The PDK used here is IHP SG13G2 with a modified .lib file: the timing, capacitance and power values were changed, while the .lef, .gds and wire RC files are unchanged. All results below are for the modified .lib, and differ from what the original PDK gives.

File: config.mk
export PLATFORM = ihp-sg13g2
export DESIGN_NAME = serial_negate_param_flat
export DESIGN_NICKNAME = d
export VERILOG_FILES = /design/src/rtl/serial_negate_param_if.sv /design/src/rtl/serial_negate_param.sv /design/src/flat_wrapper.sv
export SDC_FILE = /design/constraint.sdc
export NUM_CORES = 1
export LEC_CHECK = 0
export BUFFER_PORTS_ARGS = -buffer_cell sg13g2_buf_2
export CAP_MARGIN = 40
export CORE_AREA = 20 20 83 86
export CTS_BUF_LIST = sg13g2_buf_4 sg13g2_buf_8 sg13g2_buf_16
export CTS_CLUSTER_SIZE = 4
export DETAILED_ROUTE_END_ITERATION = 6
export DIE_AREA = 0 0 103 106
export LIB_FILES = /design/modified/sg13g2_stdcell_typ_1p20V_25C.lib
export SETUP_SLACK_MARGIN = 0.3
export SYNTH_ARGS = -nofsm -noshare
export SYNTH_HDL_FRONTEND = slang
export SYNTH_SLANG_ARGS = --single-unit
File: constraint.sdc
create_clock -name clk -period 0.8 [get_ports clk]
set_input_delay 0.12 -clock clk [delete_from_list [all_inputs] [get_ports clk]]
set_output_delay 0.12 -clock clk [all_outputs]
set_load 0.05 [all_outputs]
File: src/rtl/serial_negate_param_if.sv
// Bit-serial word stream: LSB-first data in with word sync and operation
// select, one registered result bit out with word-end and overflow flags.
interface serial_negate_param_if;
  logic       xin;
  logic       xin_valid;
  logic       sync;
  logic [1:0] mode;
  logic       yout;
  logic       yout_valid;
  logic       yout_last;
  logic       ovf;

  modport master (
    output xin, xin_valid, sync, mode,
    input  yout, yout_valid, yout_last, ovf
  );

  modport slave (
    input  xin, xin_valid, sync, mode,
    output yout, yout_valid, yout_last, ovf
  );
endinterface

File: src/rtl/serial_negate_param.sv
// Bit-serial pass / ones' complement / two's complement of WIDTH-bit words,
// LSB first, one result bit per input bit with a single cycle of latency.
// Two's complement uses the classic rule: copy bits up to and including the
// first 1, invert every bit after it.
module serial_negate_param #(
  parameter int WIDTH = 8
) (
  input logic                clk,
  input logic                reset,
  serial_negate_param_if.slave bus
);

  localparam int IDX_W = $clog2(WIDTH);
  localparam logic [IDX_W-1:0] LAST_IDX = IDX_W'(WIDTH - 1);

  typedef enum logic {
    SEEK,
    INVERT
  } state_t;

  state_t           state;
  logic [IDX_W-1:0] idx;
  logic [1:0]       mode_q;

  logic [IDX_W-1:0] cur_idx;
  logic             word_start;
  logic [1:0]       cur_mode;
  state_t           cur_state;
  state_t           next_state;
  logic             res_bit;
  logic             is_last;
  logic             is_ovf;

  // Resolve this bit's position, mode and state; a qualified sync restarts the word here.
  always_comb begin
    cur_idx    = bus.sync ? '0 : idx;
    word_start = (cur_idx == '0);
    cur_mode   = word_start ? bus.mode : mode_q;
    cur_state  = word_start ? SEEK : state;
    is_last    = (cur_idx == LAST_IDX);
    next_state = cur_state;
    res_bit    = bus.xin;
    case (cur_mode)
      2'b00: res_bit = bus.xin;
      2'b01: res_bit = ~bus.xin;
      default: begin
        res_bit = (cur_state == INVERT) ? ~bus.xin : bus.xin;
        if (bus.xin) next_state = INVERT;
      end
    endcase
    is_ovf = is_last && cur_mode[1] && (cur_state == SEEK) && bus.xin;
  end

  // Advance word position and state on valid bits only; outputs are registered and idle to zero.
  always_ff @(posedge clk) begin
    if (reset) begin
      idx            <= '0;
      state          <= SEEK;
      mode_q         <= 2'b00;
      bus.yout       <= 1'b0;
      bus.yout_valid <= 1'b0;
      bus.yout_last  <= 1'b0;
      bus.ovf        <= 1'b0;
    end else if (bus.xin_valid) begin
      idx            <= is_last ? '0 : cur_idx + IDX_W'(1);
      state          <= is_last ? SEEK : next_state;
      mode_q         <= cur_mode;
      bus.yout       <= res_bit;
      bus.yout_valid <= 1'b1;
      bus.yout_last  <= is_last;
      bus.ovf        <= is_ovf;
    end else begin
      bus.yout       <= 1'b0;
      bus.yout_valid <= 1'b0;
      bus.yout_last  <= 1'b0;
      bus.ovf        <= 1'b0;
    end
  end

endmodule

File: src/flat_wrapper.sv
// flat-port wrapper written by rule: the top's interface ports become plain ports
module serial_negate_param_flat 
#(
  parameter int WIDTH = 8
)
  (clk, reset, bus_xin, bus_xin_valid, bus_sync, bus_mode, bus_yout, bus_yout_valid, bus_yout_last, bus_ovf);
  serial_negate_param_if bus_i ();
  input logic clk;
  input logic reset;
  input wire logic [$bits(bus_i.xin)-1:0] bus_xin;
  input wire logic [$bits(bus_i.xin_valid)-1:0] bus_xin_valid;
  input wire logic [$bits(bus_i.sync)-1:0] bus_sync;
  input wire logic [$bits(bus_i.mode)-1:0] bus_mode;
  output wire logic [$bits(bus_i.yout)-1:0] bus_yout;
  output wire logic [$bits(bus_i.yout_valid)-1:0] bus_yout_valid;
  output wire logic [$bits(bus_i.yout_last)-1:0] bus_yout_last;
  output wire logic [$bits(bus_i.ovf)-1:0] bus_ovf;
  assign bus_i.xin = bus_xin;
  assign bus_i.xin_valid = bus_xin_valid;
  assign bus_i.sync = bus_sync;
  assign bus_i.mode = bus_mode;
  assign bus_yout = bus_i.yout;
  assign bus_yout_valid = bus_i.yout_valid;
  assign bus_yout_last = bus_i.yout_last;
  assign bus_ovf = bus_i.ovf;
  serial_negate_param #(.WIDTH(WIDTH)) u_core (.clk(clk), .reset(reset), .bus(bus_i));
endmodule
File: ihp-sg13g2_excerpts/config.mk
# Excerpt of ihp-sg13g2/config.mk
# A value set with ?= is a default, which the design's own settings replace.
export DONT_USE_CELLS += \
sg13g2_lgcp_1 \
sg13g2_sighold \
sg13g2_slgcp_1 \
sg13g2_dfrbp_2
export MIN_ROUTING_LAYER    ?= Metal2
export MAX_ROUTING_LAYER    ?= Metal5
File: ihp-sg13g2_excerpts/tech.lef
# Excerpt of ihp-sg13g2/lef/sg13g2_tech.lef
LAYER Metal1
  TYPE ROUTING ;
  DIRECTION HORIZONTAL ;
  PITCH 0.42 ;
  WIDTH 0.16 ;
END Metal1
LAYER Metal2
  TYPE ROUTING ;
  DIRECTION VERTICAL ;
  PITCH 0.48 ;
  WIDTH 0.20 ;
END Metal2
LAYER Metal3
  TYPE ROUTING ;
  DIRECTION HORIZONTAL ;
  PITCH 0.42 ;
  WIDTH 0.20 ;
END Metal3
LAYER Metal4
  TYPE ROUTING ;
  DIRECTION VERTICAL ;
  PITCH 0.48 ;
  WIDTH 0.20 ;
END Metal4
LAYER Metal5
  TYPE ROUTING ;
  DIRECTION HORIZONTAL ;
  PITCH 0.42 ;
  WIDTH 0.20 ;
END Metal5
# Excerpt of ihp-sg13g2/lef/sg13g2_stdcell.lef
SITE CoreSite
  CLASS CORE ;
  SIZE 0.48 BY 3.78 ;
END CoreSite
File: ihp-sg13g2_excerpts/setRC.tcl
# Excerpt of ihp-sg13g2/setRC.tcl
# Resistance in kohm and capacitance in pF, per um of wire. Final timing uses extracted values instead.
set_layer_rc -layer Metal2 -resistance 2.53519E-03 -capacitance 1.69121E-04
set_layer_rc -layer Metal3 -resistance 1.54329E-03 -capacitance 1.82832E-04
set_layer_rc -layer Metal4 -resistance 6.31424E-04 -capacitance 1.66454E-04
set_layer_rc -layer Metal5 -resistance 6.84051E-04 -capacitance 8.57431E-05
set_wire_rc -signal -resistance 2.07259E-03 -capacitance 1.73072E-04
set_wire_rc -clock -resistance 2.48603E-03 -capacitance 1.44812E-04
File: ihp-sg13g2_excerpts/modified/cells.lib
/* Modified .lib (not the original IHP SG13G2 values) */
/* Excerpt of the modified library that the flow read. Cells: for some kinds of gate, the type with
   the most instances after synthesis of run 1. It also covers part of the worst setup path after
   synthesis of run 1. Delay tables are given for some arcs of that path, cut to the rows and
   columns near its slews and loads. Of an arc's conditions, only those that set its delay on the
   path are kept. The other tables are samples, cut to their first index points. Other cells,
   attributes and tables are omitted. */
/* /design/modified/sg13g2_stdcell_typ_1p20V_25C.lib (modified) */
library (sg13g2_stdcell_typ_1p20V_25C) {
  delay_model : table_lookup;
  capacitive_load_unit (1,pf);
  leakage_power_unit : "1pW";
  time_unit : "1ns";
  voltage_unit : "1V";
  nom_voltage : 1.2;
  power_lut_template (POWER_7x7ds1) {
    variable_1 : input_transition_time;
    variable_2 : total_output_net_capacitance;
  }
  lu_table_template (TIMING_DELAY_7x7ds1) {
    variable_1 : input_net_transition;
    variable_2 : total_output_net_capacitance;
  }
  power_lut_template (passive_POWER_7x1ds1) {
    variable_1 : input_transition_time;
  }
  cell (sg13g2_a21oi_1) {
    area : 9.072;
    cell_leakage_power : 62.9624;
    pin (Y) {
      direction : "output";
      function : "!((A1*A2)+B1)";
      timing () {
        related_pin : "A1";
        timing_sense : negative_unate;
        timing_type : combinational;
        cell_rise (TIMING_DELAY_7x7ds1) {
          index_1 ("0.0186, 0.0966");
          index_2 ("0.001, 0.0234, 0.039");
          values ( \
            "0.0356518, 0.135814, 0.204239", \
            "0.0552123, 0.160483, 0.22923" \
          );
        }
      }
    }
    pin (A1) {
      direction : "input";
      capacitance : 0.00316462;
      rise_capacitance : 0.00313522;
      fall_capacitance : 0.00319402;
    }
    pin (A2) {
      direction : "input";
      capacitance : 0.00320196;
      rise_capacitance : 0.00325061;
      fall_capacitance : 0.00315332;
    }
    pin (B1) {
      direction : "input";
      capacitance : 0.0030222;
      rise_capacitance : 0.00309624;
      fall_capacitance : 0.00294818;
    }
  }
  cell (sg13g2_and4_2) {
    area : 16.3296;
    cell_leakage_power : 88.1178;
    pin (X) {
      direction : "output";
      function : "(A*B*C*D)";
      timing () {
        related_pin : "A";
        timing_sense : positive_unate;
        timing_type : combinational;
        cell_rise (TIMING_DELAY_7x7ds1) {
          index_1 ("0.0186, 0.0966, 0.174");
          index_2 ("0.001, 0.0468");
          values ( \
            "0.167879, 0.285297", \
            "0.205587, 0.323262", \
            "0.238972, 0.357551" \
          );
        }
      }
    }
    pin (A) {
      direction : "input";
      capacitance : 0.00218378;
      rise_capacitance : 0.00217575;
      fall_capacitance : 0.00219181;
    }
    pin (B) {
      direction : "input";
      capacitance : 0.00229317;
      rise_capacitance : 0.00232918;
      fall_capacitance : 0.00225717;
    }
    pin (C) {
      direction : "input";
      capacitance : 0.00229116;
      rise_capacitance : 0.00233569;
      fall_capacitance : 0.00224663;
    }
    pin (D) {
      direction : "input";
      capacitance : 0.00229733;
      rise_capacitance : 0.00235052;
      fall_capacitance : 0.00224415;
    }
  }
  cell (sg13g2_dfrbpq_1) {
    area : 48.9888;
    cell_leakage_power : 301.204;
    pin (Q) {
      direction : "output";
      function : "IQ";
      timing () {
        related_pin : "CLK";
        timing_sense : non_unate;
        timing_type : rising_edge;
        cell_fall (TIMING_DELAY_7x7ds1) {
          index_1 ("0.0186, 0.0966");
          index_2 ("0.0234, 0.039");
          values ( \
            "0.163112, 0.19011", \
            "0.192545, 0.21965" \
          );
        }
      }
    }
    pin (CLK) {
      direction : "input";
      capacitance : 0.00288047;
      rise_capacitance : 0.00308812;
      fall_capacitance : 0.0026382;
      internal_power () {
        rise_power (passive_POWER_7x1ds1) {
          index_1 ("0.0186, 0.0966");
          values ( \
            "0.017233, 0.0166304" \
          );
        }
      }
    }
    pin (D) {
      direction : "input";
      capacitance : 0.0014764;
      rise_capacitance : 0.00146591;
      fall_capacitance : 0.00148691;
    }
    pin (RESET_B) {
      direction : "input";
      capacitance : 0.00529013;
      rise_capacitance : 0.00530045;
      fall_capacitance : 0.00528152;
    }
    ff (IQ,IQN) {
      clear : "RESET_B'";
      clocked_on : "CLK";
      next_state : "D";
    }
  }
  cell (sg13g2_inv_1) {
    area : 5.4432;
    cell_leakage_power : 44.7323;
    pin (Y) {
      direction : "output";
      function : "!(A)";
      timing () {
        related_pin : "A";
        timing_sense : negative_unate;
        timing_type : combinational;
        cell_rise (TIMING_DELAY_7x7ds1) {
          index_1 ("0.0186, 0.0966");
          index_2 ("0.001, 0.0234, 0.039");
          values ( \
            "0.0131614, 0.054334, 0.0820077", \
            "0.0254934, 0.0815226, 0.110299" \
          );
        }
      }
    }
    pin (A) {
      direction : "input";
      capacitance : 0.00364166;
      rise_capacitance : 0.00370738;
      fall_capacitance : 0.00357595;
    }
  }
  cell (sg13g2_mux2_1) {
    area : 18.144;
    cell_leakage_power : 100.999;
    pin (X) {
      direction : "output";
      function : "(!S*A0)+(S*A1)";
      timing () {
        related_pin : "S";
        timing_sense : negative_unate;
        timing_type : combinational;
        when : "(A0 * !A1)";
        cell_rise (TIMING_DELAY_7x7ds1) {
          index_1 ("0.0966, 0.174");
          index_2 ("0.001, 0.0234, 0.039");
          values ( \
            "0.154818, 0.226937, 0.272382", \
            "0.176356, 0.248449, 0.293811" \
          );
        }
      }
      internal_power () {
        related_pin : "S";
        rise_power (POWER_7x7ds1) {
          index_1 ("0.0186, 0.0966, 0.174");
          index_2 ("0.001, 0.0234");
          values ( \
            "0.0134336, 0.0139969", \
            "0.0132984, 0.0138332", \
            "0.0132523, 0.0136822" \
          );
        }
      }
    }
    pin (A0) {
      direction : "input";
      capacitance : 0.0035591;
      rise_capacitance : 0.00361345;
      fall_capacitance : 0.00350474;
    }
    pin (A1) {
      direction : "input";
      capacitance : 0.0036923;
      rise_capacitance : 0.00374643;
      fall_capacitance : 0.00363817;
    }
    pin (S) {
      direction : "input";
      capacitance : 0.0064644;
      rise_capacitance : 0.00652364;
      fall_capacitance : 0.00640516;
    }
  }
  cell (sg13g2_nand2_1) {
    area : 7.2576;
    cell_leakage_power : 30.8733;
    pin (Y) {
      direction : "output";
      function : "!(A*B)";
      timing () {
        related_pin : "A";
        timing_sense : negative_unate;
        timing_type : combinational;
        cell_rise (TIMING_DELAY_7x7ds1) {
          index_1 ("0.0186, 0.0966");
          index_2 ("0.001, 0.0234, 0.039");
          values ( \
            "0.0263529, 0.100758, 0.150911", \
            "0.0506985, 0.150235, 0.202178" \
          );
        }
      }
    }
    pin (A) {
      direction : "input";
      capacitance : 0.00265506;
      rise_capacitance : 0.00269343;
      fall_capacitance : 0.00261668;
    }
    pin (B) {
      direction : "input";
      capacitance : 0.00273987;
      rise_capacitance : 0.00284835;
      fall_capacitance : 0.00263138;
    }
  }
  cell (sg13g2_nor2_1) {
    area : 7.2576;
    cell_leakage_power : 38.974;
    pin (Y) {
      direction : "output";
      function : "!(A+B)";
    }
    pin (A) {
      direction : "input";
      capacitance : 0.00331434;
      rise_capacitance : 0.00328328;
      fall_capacitance : 0.00334541;
    }
    pin (B) {
      direction : "input";
      capacitance : 0.00318178;
      rise_capacitance : 0.00326212;
      fall_capacitance : 0.00310142;
    }
  }
  cell (sg13g2_nor2b_1) {
    area : 9.072;
    pin (Y) {
      direction : "output";
      function : "!(A+!B_N)";
      timing () {
        related_pin : "B_N";
        timing_sense : positive_unate;
        timing_type : combinational;
        cell_rise (TIMING_DELAY_7x7ds1) {
          index_1 ("0.0186, 0.0966, 0.174");
          index_2 ("0.001, 0.0234, 0.039");
          values ( \
            "0.0812364, 0.229615, 0.331083", \
            "0.119135, 0.267793, 0.369573", \
            "0.143498, 0.29236, 0.394103" \
          );
        }
      }
    }
    pin (A) {
      direction : "input";
      capacitance : 0.00318659;
      rise_capacitance : 0.00326714;
      fall_capacitance : 0.00310604;
    }
    pin (B_N) {
      direction : "input";
      capacitance : 0.00246986;
      rise_capacitance : 0.00250278;
      fall_capacitance : 0.00243696;
    }
  }
  cell (sg13g2_nor3_2) {
    area : 16.3296;
    pin (Y) {
      direction : "output";
      function : "!(A+B+C)";
      timing () {
        related_pin : "A";
        timing_sense : negative_unate;
        timing_type : combinational;
        cell_rise (TIMING_DELAY_7x7ds1) {
          index_1 ("0.0186, 0.0966");
          index_2 ("0.001, 0.0468, 0.078");
          values ( \
            "0.0788971, 0.3102, 0.465367", \
            "0.107226, 0.341114, 0.496843" \
          );
        }
      }
    }
    pin (A) {
      direction : "input";
      capacitance : 0.00627806;
      rise_capacitance : 0.00620636;
      fall_capacitance : 0.00634976;
    }
    pin (B) {
      direction : "input";
      capacitance : 0.00626946;
      rise_capacitance : 0.00626766;
      fall_capacitance : 0.00627125;
    }
    pin (C) {
      direction : "input";
      capacitance : 0.00607332;
      rise_capacitance : 0.00626003;
      fall_capacitance : 0.00588659;
    }
  }
  cell (sg13g2_o21ai_1) {
    area : 9.072;
    cell_leakage_power : 55.7216;
    pin (Y) {
      direction : "output";
      function : "!((A1+A2)*B1)";
      timing () {
        related_pin : "A2";
        timing_sense : negative_unate;
        timing_type : combinational;
        cell_fall (TIMING_DELAY_7x7ds1) {
          index_1 ("0.0966, 0.174");
          index_2 ("0.001, 0.0234");
          values ( \
            "0.0575604, 0.155242", \
            "0.0692496, 0.18184" \
          );
        }
      }
      internal_power () {
        related_pin : "B1";
        rise_power (POWER_7x7ds1) {
          index_1 ("0.0186, 0.0966");
          index_2 ("0.001, 0.0234");
          values ( \
            "0.00170888, 0.00222709", \
            "0.00155412, 0.00198893" \
          );
        }
      }
    }
    pin (A1) {
      direction : "input";
      capacitance : 0.0032704;
      rise_capacitance : 0.00336025;
      fall_capacitance : 0.00318055;
    }
    pin (A2) {
      direction : "input";
      capacitance : 0.00324038;
      rise_capacitance : 0.00342171;
      fall_capacitance : 0.00305905;
    }
    pin (B1) {
      direction : "input";
      capacitance : 0.00311334;
      rise_capacitance : 0.00320063;
      fall_capacitance : 0.00302605;
    }
  }
  cell (sg13g2_or4_1) {
    area : 14.5152;
    cell_leakage_power : 81.9119;
    pin (X) {
      direction : "output";
      function : "(A+B+C+D)";
      timing () {
        related_pin : "A";
        timing_sense : positive_unate;
        timing_type : combinational;
        cell_rise (TIMING_DELAY_7x7ds1) {
          index_1 ("0.0186, 0.0966");
          index_2 ("0.001, 0.0234, 0.039");
          values ( \
            "0.0574175, 0.116612, 0.15417", \
            "0.0940355, 0.1531, 0.19067" \
          );
        }
      }
    }
    pin (A) {
      direction : "input";
      capacitance : 0.00271724;
      rise_capacitance : 0.00273107;
      fall_capacitance : 0.00270341;
    }
    pin (B) {
      direction : "input";
      capacitance : 0.00262201;
      rise_capacitance : 0.00265886;
      fall_capacitance : 0.00258516;
    }
    pin (C) {
      direction : "input";
      capacitance : 0.00258761;
      rise_capacitance : 0.00264114;
      fall_capacitance : 0.00253409;
    }
    pin (D) {
      direction : "input";
      capacitance : 0.0025014;
      rise_capacitance : 0.0026109;
      fall_capacitance : 0.00239191;
    }
  }
  cell (sg13g2_tiehi) {
    area : 7.2576;
    cell_leakage_power : 29.033;
    pin (L_HI) {
      direction : "output";
      function : "1";
    }
  }
}
# results with the modified .lib
-- Yosys cells after proc, flatten, opt, wreduce, memory -nomap -nowiden
Cells that the tools add are included.
- register bits: 10
- word-level logic and storage cells: 30
- add/sub/neg operators: 1
- equal/unequal tests: 2
- muxes and demuxes: 10
- bitwise logic cells: 3
- reduce and logical (&&, ||, !) cells: 7
- operators with widths (kind ; count):
    1-bit 2-to-1 mux ; 6
    3-bit 2-to-1 mux ; 2
    2-bit OR reduction ; 2
    3-bit by 1-bit adder with 3-bit output (second input constant) ; 1
    3-bit equality test (second input constant) ; 1
    1-bit logical AND ; 3
    3-bit logical NOT ; 1
    1-bit NOT ; 3
    2-bit by 1-bit equality test with 1-bit output (second input constant) ; 1
    2-bit logical NOT ; 1
    2-bit 2-to-1 mux ; 1
    1-bit case mux with 2 select lines ; 1

-- Longest topological paths before layout
Gate-level depths: netlist of run 1.
- depth after elaboration: 7
- gate-level depth with buffers: 5
- gate-level depth less buffers: 5

-- Worst setup path before layout of run 1
No wires, ideal clock.
- kind: reg-to-reg
- start: reg u_core.idx[1]
- end: reg u_core.mode_q[1]
- setup time: 0.094 ns
- data arrival time: 0.693 ns
- path slack: 0.012 ns
- cell stages (with the launch flop): 5
- path buffers: 0
- period minus slack after synthesis: 0.788 ns
- cell sequence: dfrbpq_1 -> nor3_2 -> o21ai_1 -> mux2_1 -> nor2b_1
- word-level cells in the longest chain between the ends: 3
- RTL lines (element ; RTL line ; RTL):
    start: declaration ; serial_negate_param.sv:22 ; logic [IDX_W-1:0] idx;
    start signal: assignment ; serial_negate_param.sv:65 ; idx <= is_last ? '0 : cur_idx + IDX_W'(1);
    3-bit 2-to-1 mux ; serial_negate_param.sv:36 ; cur_idx = bus.sync ? '0 : idx;
    3-bit logical NOT ; serial_negate_param.sv:37 ; word_start = (cur_idx == '0);
    2-bit 2-to-1 mux ; serial_negate_param.sv:38 ; cur_mode = word_start ? bus.mode : mode_q;
    end signal: assignment ; serial_negate_param.sv:67 ; mode_q <= cur_mode;
    end: declaration ; serial_negate_param.sv:23 ; logic [1:0] mode_q;
Every way passes these cells.
A chain may end at the register's enable or synchronous reset.

-- Final worst setup path of run 1
- start: reg u_core.idx[1]
- end: reg u_core.mode_q[0]
Same word-level chain as after synthesis.

-- The excerpt's cells in the synthesized netlist of run 1
- cells by type (cell type ; count ; area of all instances (µm²)):
    dfrbpq_1 ; 10 ; 489.9
    o21ai_1 ; 6 ; 54.4
    nand2_1 ; 4 ; 29.0
    nor2_1 ; 4 ; 29.0
    inv_1 ; 4 ; 21.8
    mux2_1 ; 3 ; 54.4
    a21oi_1 ; 3 ; 27.2
    nor2b_1 ; 3 ; 27.2
    and4_2 ; 1 ; 16.3
    nor3_2 ; 1 ; 16.3
    or4_1 ; 1 ; 14.5
    tiehi ; 1 ; 7.3
    other types (11) ; 15 ; 161.4
    all cells ; 56 ; 948.9

-- Slew, load and delay along the worst setup path after synthesis of run 1
No wires, ideal clock.
- kind: reg-to-reg
- launch clock arrival: 0.0000 ns
- arc by arc (cell type ; timing arc ; transitions ; input transition (ns) ; load (pF) ; arc delay (ns) ; output arrival (ns)):
    dfrbpq_1 ; CLK->Q ; rise->fall ; 0.0000 ; 0.0234 ; 0.1561 ; 0.1561
    nor3_2 ; A->Y ; fall->rise ; 0.0614 ; 0.0124 ; 0.1525 ; 0.3086
    o21ai_1 ; A2->Y ; rise->fall ; 0.1318 ; 0.0159 ; 0.1324 ; 0.4410
    mux2_1 ; S->X ; fall->rise ; 0.1020 ; 0.0025 ; 0.1612 ; 0.6022
    nor2b_1 ; B_N->Y ; rise->rise ; 0.0328 ; 0.0015 ; 0.0912 ; 0.6934
- data arrival time: 0.6934 ns
- data required time: 0.7058 ns
- path slack: 0.0123 ns

# results with the modified .lib
==> results of run 1 <==
==> stage by stage <==
stage / power [mW] / instances / hold WS (ps)
after global placement: 1.22 / 82 / 256
after CTS: 1.49 / 93 / 145
after global routing: 1.53 / 94 / 155
final: 1.49 / 94 / 154
after detailed placement: 1.22 / 82 / 256
after floorplan: 1.18 / 65 / 160
==> path summary, 6_finish.rpt <==
| kind | from | end | cells after the start |
|---|---|---|---|
| hold / removal | bus_xin | u_core.bus.ovf$_SDFF_PP0_ | 3 |
| hold reg to reg | u_core.mode_q[1]$_SDFFE_PP0P_ | u_core.bus.ovf$_SDFF_PP0_ | 2 |
| setup / recovery | u_core.idx[1]$_SDFFE_PP0P_ | u_core.mode_q[0]$_SDFFE_PP0P_ | 5 |
| setup reg to reg | u_core.idx[1]$_SDFFE_PP0P_ | u_core.mode_q[0]$_SDFFE_PP0P_ | 5 |
==> per-layer routing <==
layer	share of wire	GRT usage	wire length, um
Metal2	0.60	0.0713	1120
Metal3	0.38	0.0342	704
Metal4	0.020	0	37
Metal5	0	0	0
==> cell type report <==
| class | instances | area share |
|---|---|---|
| Sequential cell | 10 | 0.381 |
| Multi-Input combinational cell | 41 | 0.350 |
| Timing Repair Buffer | 25 | 0.159 |
| Tie cell | 10 | 0.0556 |
| Clock buffer | 3 | 0.0334 |
| Inverter | 4 | 0.0167 |
| Clock inverter | 1 | 0.00417 |
==> repair_timing <==
| item | 4_1_cts | 5_1_grt |
|---|---|---|
| setup buffers | 7 | 1 |
| pin swaps | 10 | 7 |
| setup endpoints to repair | 9 | 9 |
| gates resized for setup | 2 | 8 |
==> power breakdown <==
| part | total [mW] | switching (mW) | internal (mW) |
|---|---|---|---|
| Combinational | 0.135 | 0.0721 | 0.0632 |
| Sequential | 1.11 | 0.00826 | 1.10 |
| Clock | 0.253 | 0.120 | 0.133 |
==> kinds of logic after synthesis <==
family / share of synthesized area
other: 0.00765
AO/OA/AOI/OAI: 0.113
multiplexers: 0.0574
flip-flops: 0.516
AND/OR/NAND/NOR: 0.283
buffers and inverters: 0.0229
==> placed cells by master (no fill, tap or decap) <==
cell type and instances:
buf_1 11, tiehi 10, or2_2 1, o21ai_1 6, nor2b_2 2, nor3_2 2, and4_2 1, a21oi_2 1
nand2b_1 1, a21oi_1 2, and3_1 1, dfrbpq_1 6, buf_2 14, nand2_1 2, a221oi_1 1, nor2_2 1
nand3_1 1, or4_1 1, mux2_1 3, nand4_1 3, nand3b_1 1, nand2_2 2, nor2_1 3, and2_1 1
nor2b_1 2, buf_4 3, nor3_1 2, inv_1 5, dfrbpq_2 4, a22oi_1 1
==> state kept, by name, indices dropped and copies added, names as in the netlist <==
name	count
u_core.bus.yout_valid	1
u_core.mode_q	2
u_core.bus.yout_last	1
u_core.idx	3
u_core.bus.yout	1
u_core.state	1
u_core.bus.ovf	1
==> worst max-delay path, cell delays in order (launching register included) <==
cell	delay [ps]
dfrbpq_2	140
nor3_2	130
o21ai_1	100
buf_1	60
mux2_1	140
nor2b_2	120
==> results by group, run 1 <==
Run status
  • Status: complete, no violations

Cells and area
  • Share of post-route cells with drive strength above 1: 0.330
  • Area growth syn-to-layout: 37.5%
  • Register area: 497 sq um
  • Antenna Cells: 0
  • FILL cells: 265
  • Area of the multi-input gates: 457 sq um
  • Util after Layout: 0.346
  • Layout Nets: 102
  • Fin area: 1300 sq um

STA
  • Slew Limit Fails: 0
  • Final Hold Violating Endpoints: 0
  • Final period utilization: 0.983
  • Fmax: between 1 and 1.5 GHz
  • Max-fanout violation count: 0
  • Slew headroom: 0.938
  • Setup slack after layout: 13.8 ps
  • RSZ-0062 raised after global routing: yes
  • Final Setup Violations: 0
  • Setup TNS Final: 0 ps
  • Layout Skew: 1.96 ps
  • Worst Tran Pin Value: ~160 ps
  • Fin crit period: 786 ps

Global routing
  • Gr usage total: 0.0249
  • Vias in the first global route: 471
  • Largest net degree at the start of global routing: 9
  • First-pass GRT wire length: 2910 um
  • Total congestion overflow: 0
  • Initial antenna violation count: 0

Detailed routing
  • DRT Wirelength: 1860 um
  • Number of vias per cell: 5.35
  • Routed Antenna Nets: 0
  • Wire per inst: 19.8 um
  • Initial drt markers: 29
  • DR vias: 503
  • Pre-Repair DR Iteration Count: 4
  • DRC viols: 0

Critical path
  • Crit Path Category: reg2reg
  • Critical Path Start Type: flip-flop
  • Crit. End Element: flip-flop
  • R2R setup slack: 10 ps
  • Arrival @ worst endpoint: 790 ps
  • Critical Path RT: approximately 800 ps
  • Critical-path maximum fanout: 2

Logic synthesis
  • #FFs+latches synth: 10
  • Most common cell in the netlist: dfrbpq_1
  • YS warnings: 1
  • Yosys cell types: 23
  • Synth area leader: dfrbpq_1
  • Mapped Cells: 56
  • Sequential area share after synthesis: 0.516
  • Synthesized area: 949 sq um
  • Yosys top cell area share: 0.516
  • Predominant post-synthesis flop cell: dfrbpq_1
  • Synth top area cells: dfrbpq_1, mux2_1, o21ai_1
  • Synth Area per Inst: between 15 and 20 sq um
  • Most frequent cells after synthesis: dfrbpq_1, o21ai_1, inv_1, nand2_1, nor2_1

Power and ir drop
  • P per Cell Area: 1140 nW/um^2
  • Worst IR Drop VDD: 4670 uV
  • Pleak: 79.3 nW

Place
  • Number of port buffers: 10
  • Post-placement cell area: 1160 sq um
  • Post-DP HPWL: around 1400 um
  • Pre-CTS WS: 6.01 ps
  • Placer Congestion: 0.473

Floorplanning
  • Placeable Area: 3770 sq um
  • Initial Utilization: 0.251
  • Ports: 11
  • Die X: approximately 100 um
  • Die footprint: 10,900 sq um
  • Die H: 106 um
  • Num rows: 16
  • Tap cell count: 0

CTS
  • CTS tree: done
  • Clock slew at reported path FFs: 30 ps
  • TritonCTS buffer count: 3
  • Latest clock arrival within the worst-skew pair: 100 ps
  • Clk buf depth: 2
  • CTS Sinks: 10
  • Post-CTS Hold Buffers: 0
  • CTS H-tree lvls: 1
  • Root buf cell: buf_4

Job
  • Max Cap Violations: 0

Min path
  • Hold crit path type: in2reg
No activity file was read; power rests on OpenSTA's default activity.
==> inputs of run 2 (changes only) <==
Settings changed: CTS_CLUSTER_SIZE 4 to default.
Clock period 0.8 ns to 0.95 ns, I/O delays scaled along.
# results with the modified .lib
==> results by group, run 2 (same netlist as run 1, synthesis figures left out) <==
Detailed routing
  • DR vias: 472
  • DRC viols: 0
  • Number of vias per cell: 5.19
  • DRT Wirelength: around 1800 um
  • Initial drt markers: 36
  • Routed Antenna Nets: 0
  • Wire per inst: 19.5 um
  • Pre-Repair DR Iteration Count: 4

CTS
  • TritonCTS buffer count: 3
  • Clock slew at reported path FFs: 30 ps
  • Latest clock arrival within the worst-skew pair: roughly 100 ps
  • Root buf cell: buf_4
  • CTS tree: done
  • Clk buf depth: 2
  • CTS H-tree lvls: 1
  • CTS Sinks: 10
  • Post-CTS Hold Buffers: 0

Power and ir drop
  • Worst IR Drop VDD: 4670 uV
  • P per Cell Area: around 980 nW/um^2
  • Pleak: 81.0 nW
  • Final Power: approximately 1.2 mW

STA
  • Max-fanout violation count: 0
  • Layout Skew: roughly 2.5 ps
  • Final period utilization: 0.769
  • Final Hold Violating Endpoints: 0
  • Worst Tran Pin Value: 139 ps
  • Fin crit period: about 730 ps
  • Fmax: ~1.4 GHz
  • Slew Limit Fails: 0
  • Setup TNS Final: 0 ps
  • Final Setup Violations: 0
  • RSZ-0062 raised after global routing: yes
  • Slew headroom: 0.945

Floorplanning
  • Num rows: 16
  • Initial Utilization: 0.251
  • Tap cell count: 0
  • Die X: roughly 100 um
  • Placeable Area: 3770 sq um
  • Die footprint: approximately 11,000 sq um
  • Die H: 106 um
  • Ports: 11

Cells and area
  • Biggest register: u_core.idx
  • Commonest non-fill, non-tap cells in the layout: buf_2, buf_1, tiehi
  • FILL cells: 260
  • Area of the multi-input gates: 445 sq um
  • Share of post-route cells with drive strength above 1: 0.275
  • Number of flip-flops under the largest register name: 3
  • Largest registers: u_core.idx: 3 flops, u_core.mode_q: 2 flops
  • Layout Nets: 99
  • Register area: 495 sq um
  • Antenna Cells: 0
  • Most common cell after layout, fill and taps aside: buf_2
  • Area growth syn-to-layout: 33.3%

Critical path
  • Crit-path leading delay family: simple AND/OR/NAND/NOR gates
  • Critical-path maximum fanout: 3
  • Crit Path Category: reg2reg
  • Critical path's largest stage delay: 150 ps
  • Critical Path Start Type: flip-flop
  • WP buf/inv: 1
  • R2r worst-path depth: 5
  • Arrival @ worst endpoint: 740 ps
  • Critical path depth: 5
  • Crit-path slowest cell: dfrbpq_2
  • Crit. End Element: flip-flop
  • Critical Path RT: 960 ps
  • Crit-path cells: nor3_2 > o21ai_1 > buf_2 > mux2_1 > nor2b_2

Global routing
  • Vias in the first global route: roughly 490
  • Metal3 GRT Util: 0.0385
  • Metal2 Usage GRT: 0.0634
  • Metal4 Usage GRT: 0
  • Total congestion overflow: 0
  • Gr usage total: 0.0246
  • Initial antenna violation count: 0
  • Largest net degree at the start of global routing: 9
  • First-pass GRT wire length: 2870 um
  • Grt peak-use layer: Metal2

Min path
  • Hold Path Cell Cnt: 2
  • Hold crit path type: in2reg

Run status
  • Status: complete, no violations

Job
  • Max Cap Violations: 0

Place
  • Placer Congestion: 0.472
  • Post-DP HPWL: 1250 um
  • Number of port buffers: 10
-- run 2: changes by cell type in the layout (fill, tap and decap cells not counted) --
cell      delta
buf_2        -2
a21oi_1      +1
a21oi_2      -1
buf_1        -1
dfrbpq_1     +1
dfrbpq_2     -1
nand2_1      +1
nand2_2      -1
nor2_1       +1
nor2_2       -1
-- run 2: final cells by class --
type | count | area share
Sequential cell | 10 | 0.392
Multi-Input combinational cell | 41 | 0.352
Timing Repair Buffer | 22 | 0.143
Tie cell | 10 | 0.0574
Clock buffer | 3 | 0.0344
Inverter | 4 | 0.0172
Clock inverter | 1 | 0.00430
-- run 2: stage by stage --
step	std cells	util	hold slack, ps	worst slack, ps	area, sq um
4_1_cts	91	0.332	152	220	1250
2_1_floorplan	65	-	183	177	1020
6_report	91	0.335	157	220	1260
5_1_grt	91	0.335	167	169	1260
3_5_place_dp	76	0.297	263	109	1120
3_3_place_gp	76	0.297	259	108	1120
-- run 2: power breakdown --
part | switching, mW | internal (mW)
sequential | 0.00696 | 0.923
combinational | 0.0552 | 0.0483
clock | 0.0945 | 0.112
total | 0.157 | 1.08
-- run 2: what timing repair did --
item                       in CTS  in global routing
resized for setup               0                  3
setup endpoints to repair       7                  7
setup buffers                  11                  0
pin swaps                       5                  4
hold endpoints to repair        0                  0
-- run 2: final timing paths --
| path | start | end | slack (ps) |
|---|---|---|---|
| min reg2reg | u_core.mode_q[1]$_SDFFE_PP0P_ | u_core.bus.ovf$_SDFF_PP0_ | 290 |
| min | reset | u_core.idx[2]$_SDFFE_PP0P_ | 160 |
| max reg2reg | u_core.idx[2]$_SDFFE_PP0P_ | u_core.mode_q[0]$_SDFFE_PP0P_ | 220 |
| max | u_core.idx[2]$_SDFFE_PP0P_ | u_core.mode_q[0]$_SDFFE_PP0P_ | 220 |
-- run 2: metal layers --
metal	routed length, um	vias to the layer above
Metal5	0	-
Metal4	50	0
Metal3	751	14
Metal2	969	190
Metal1	-	268
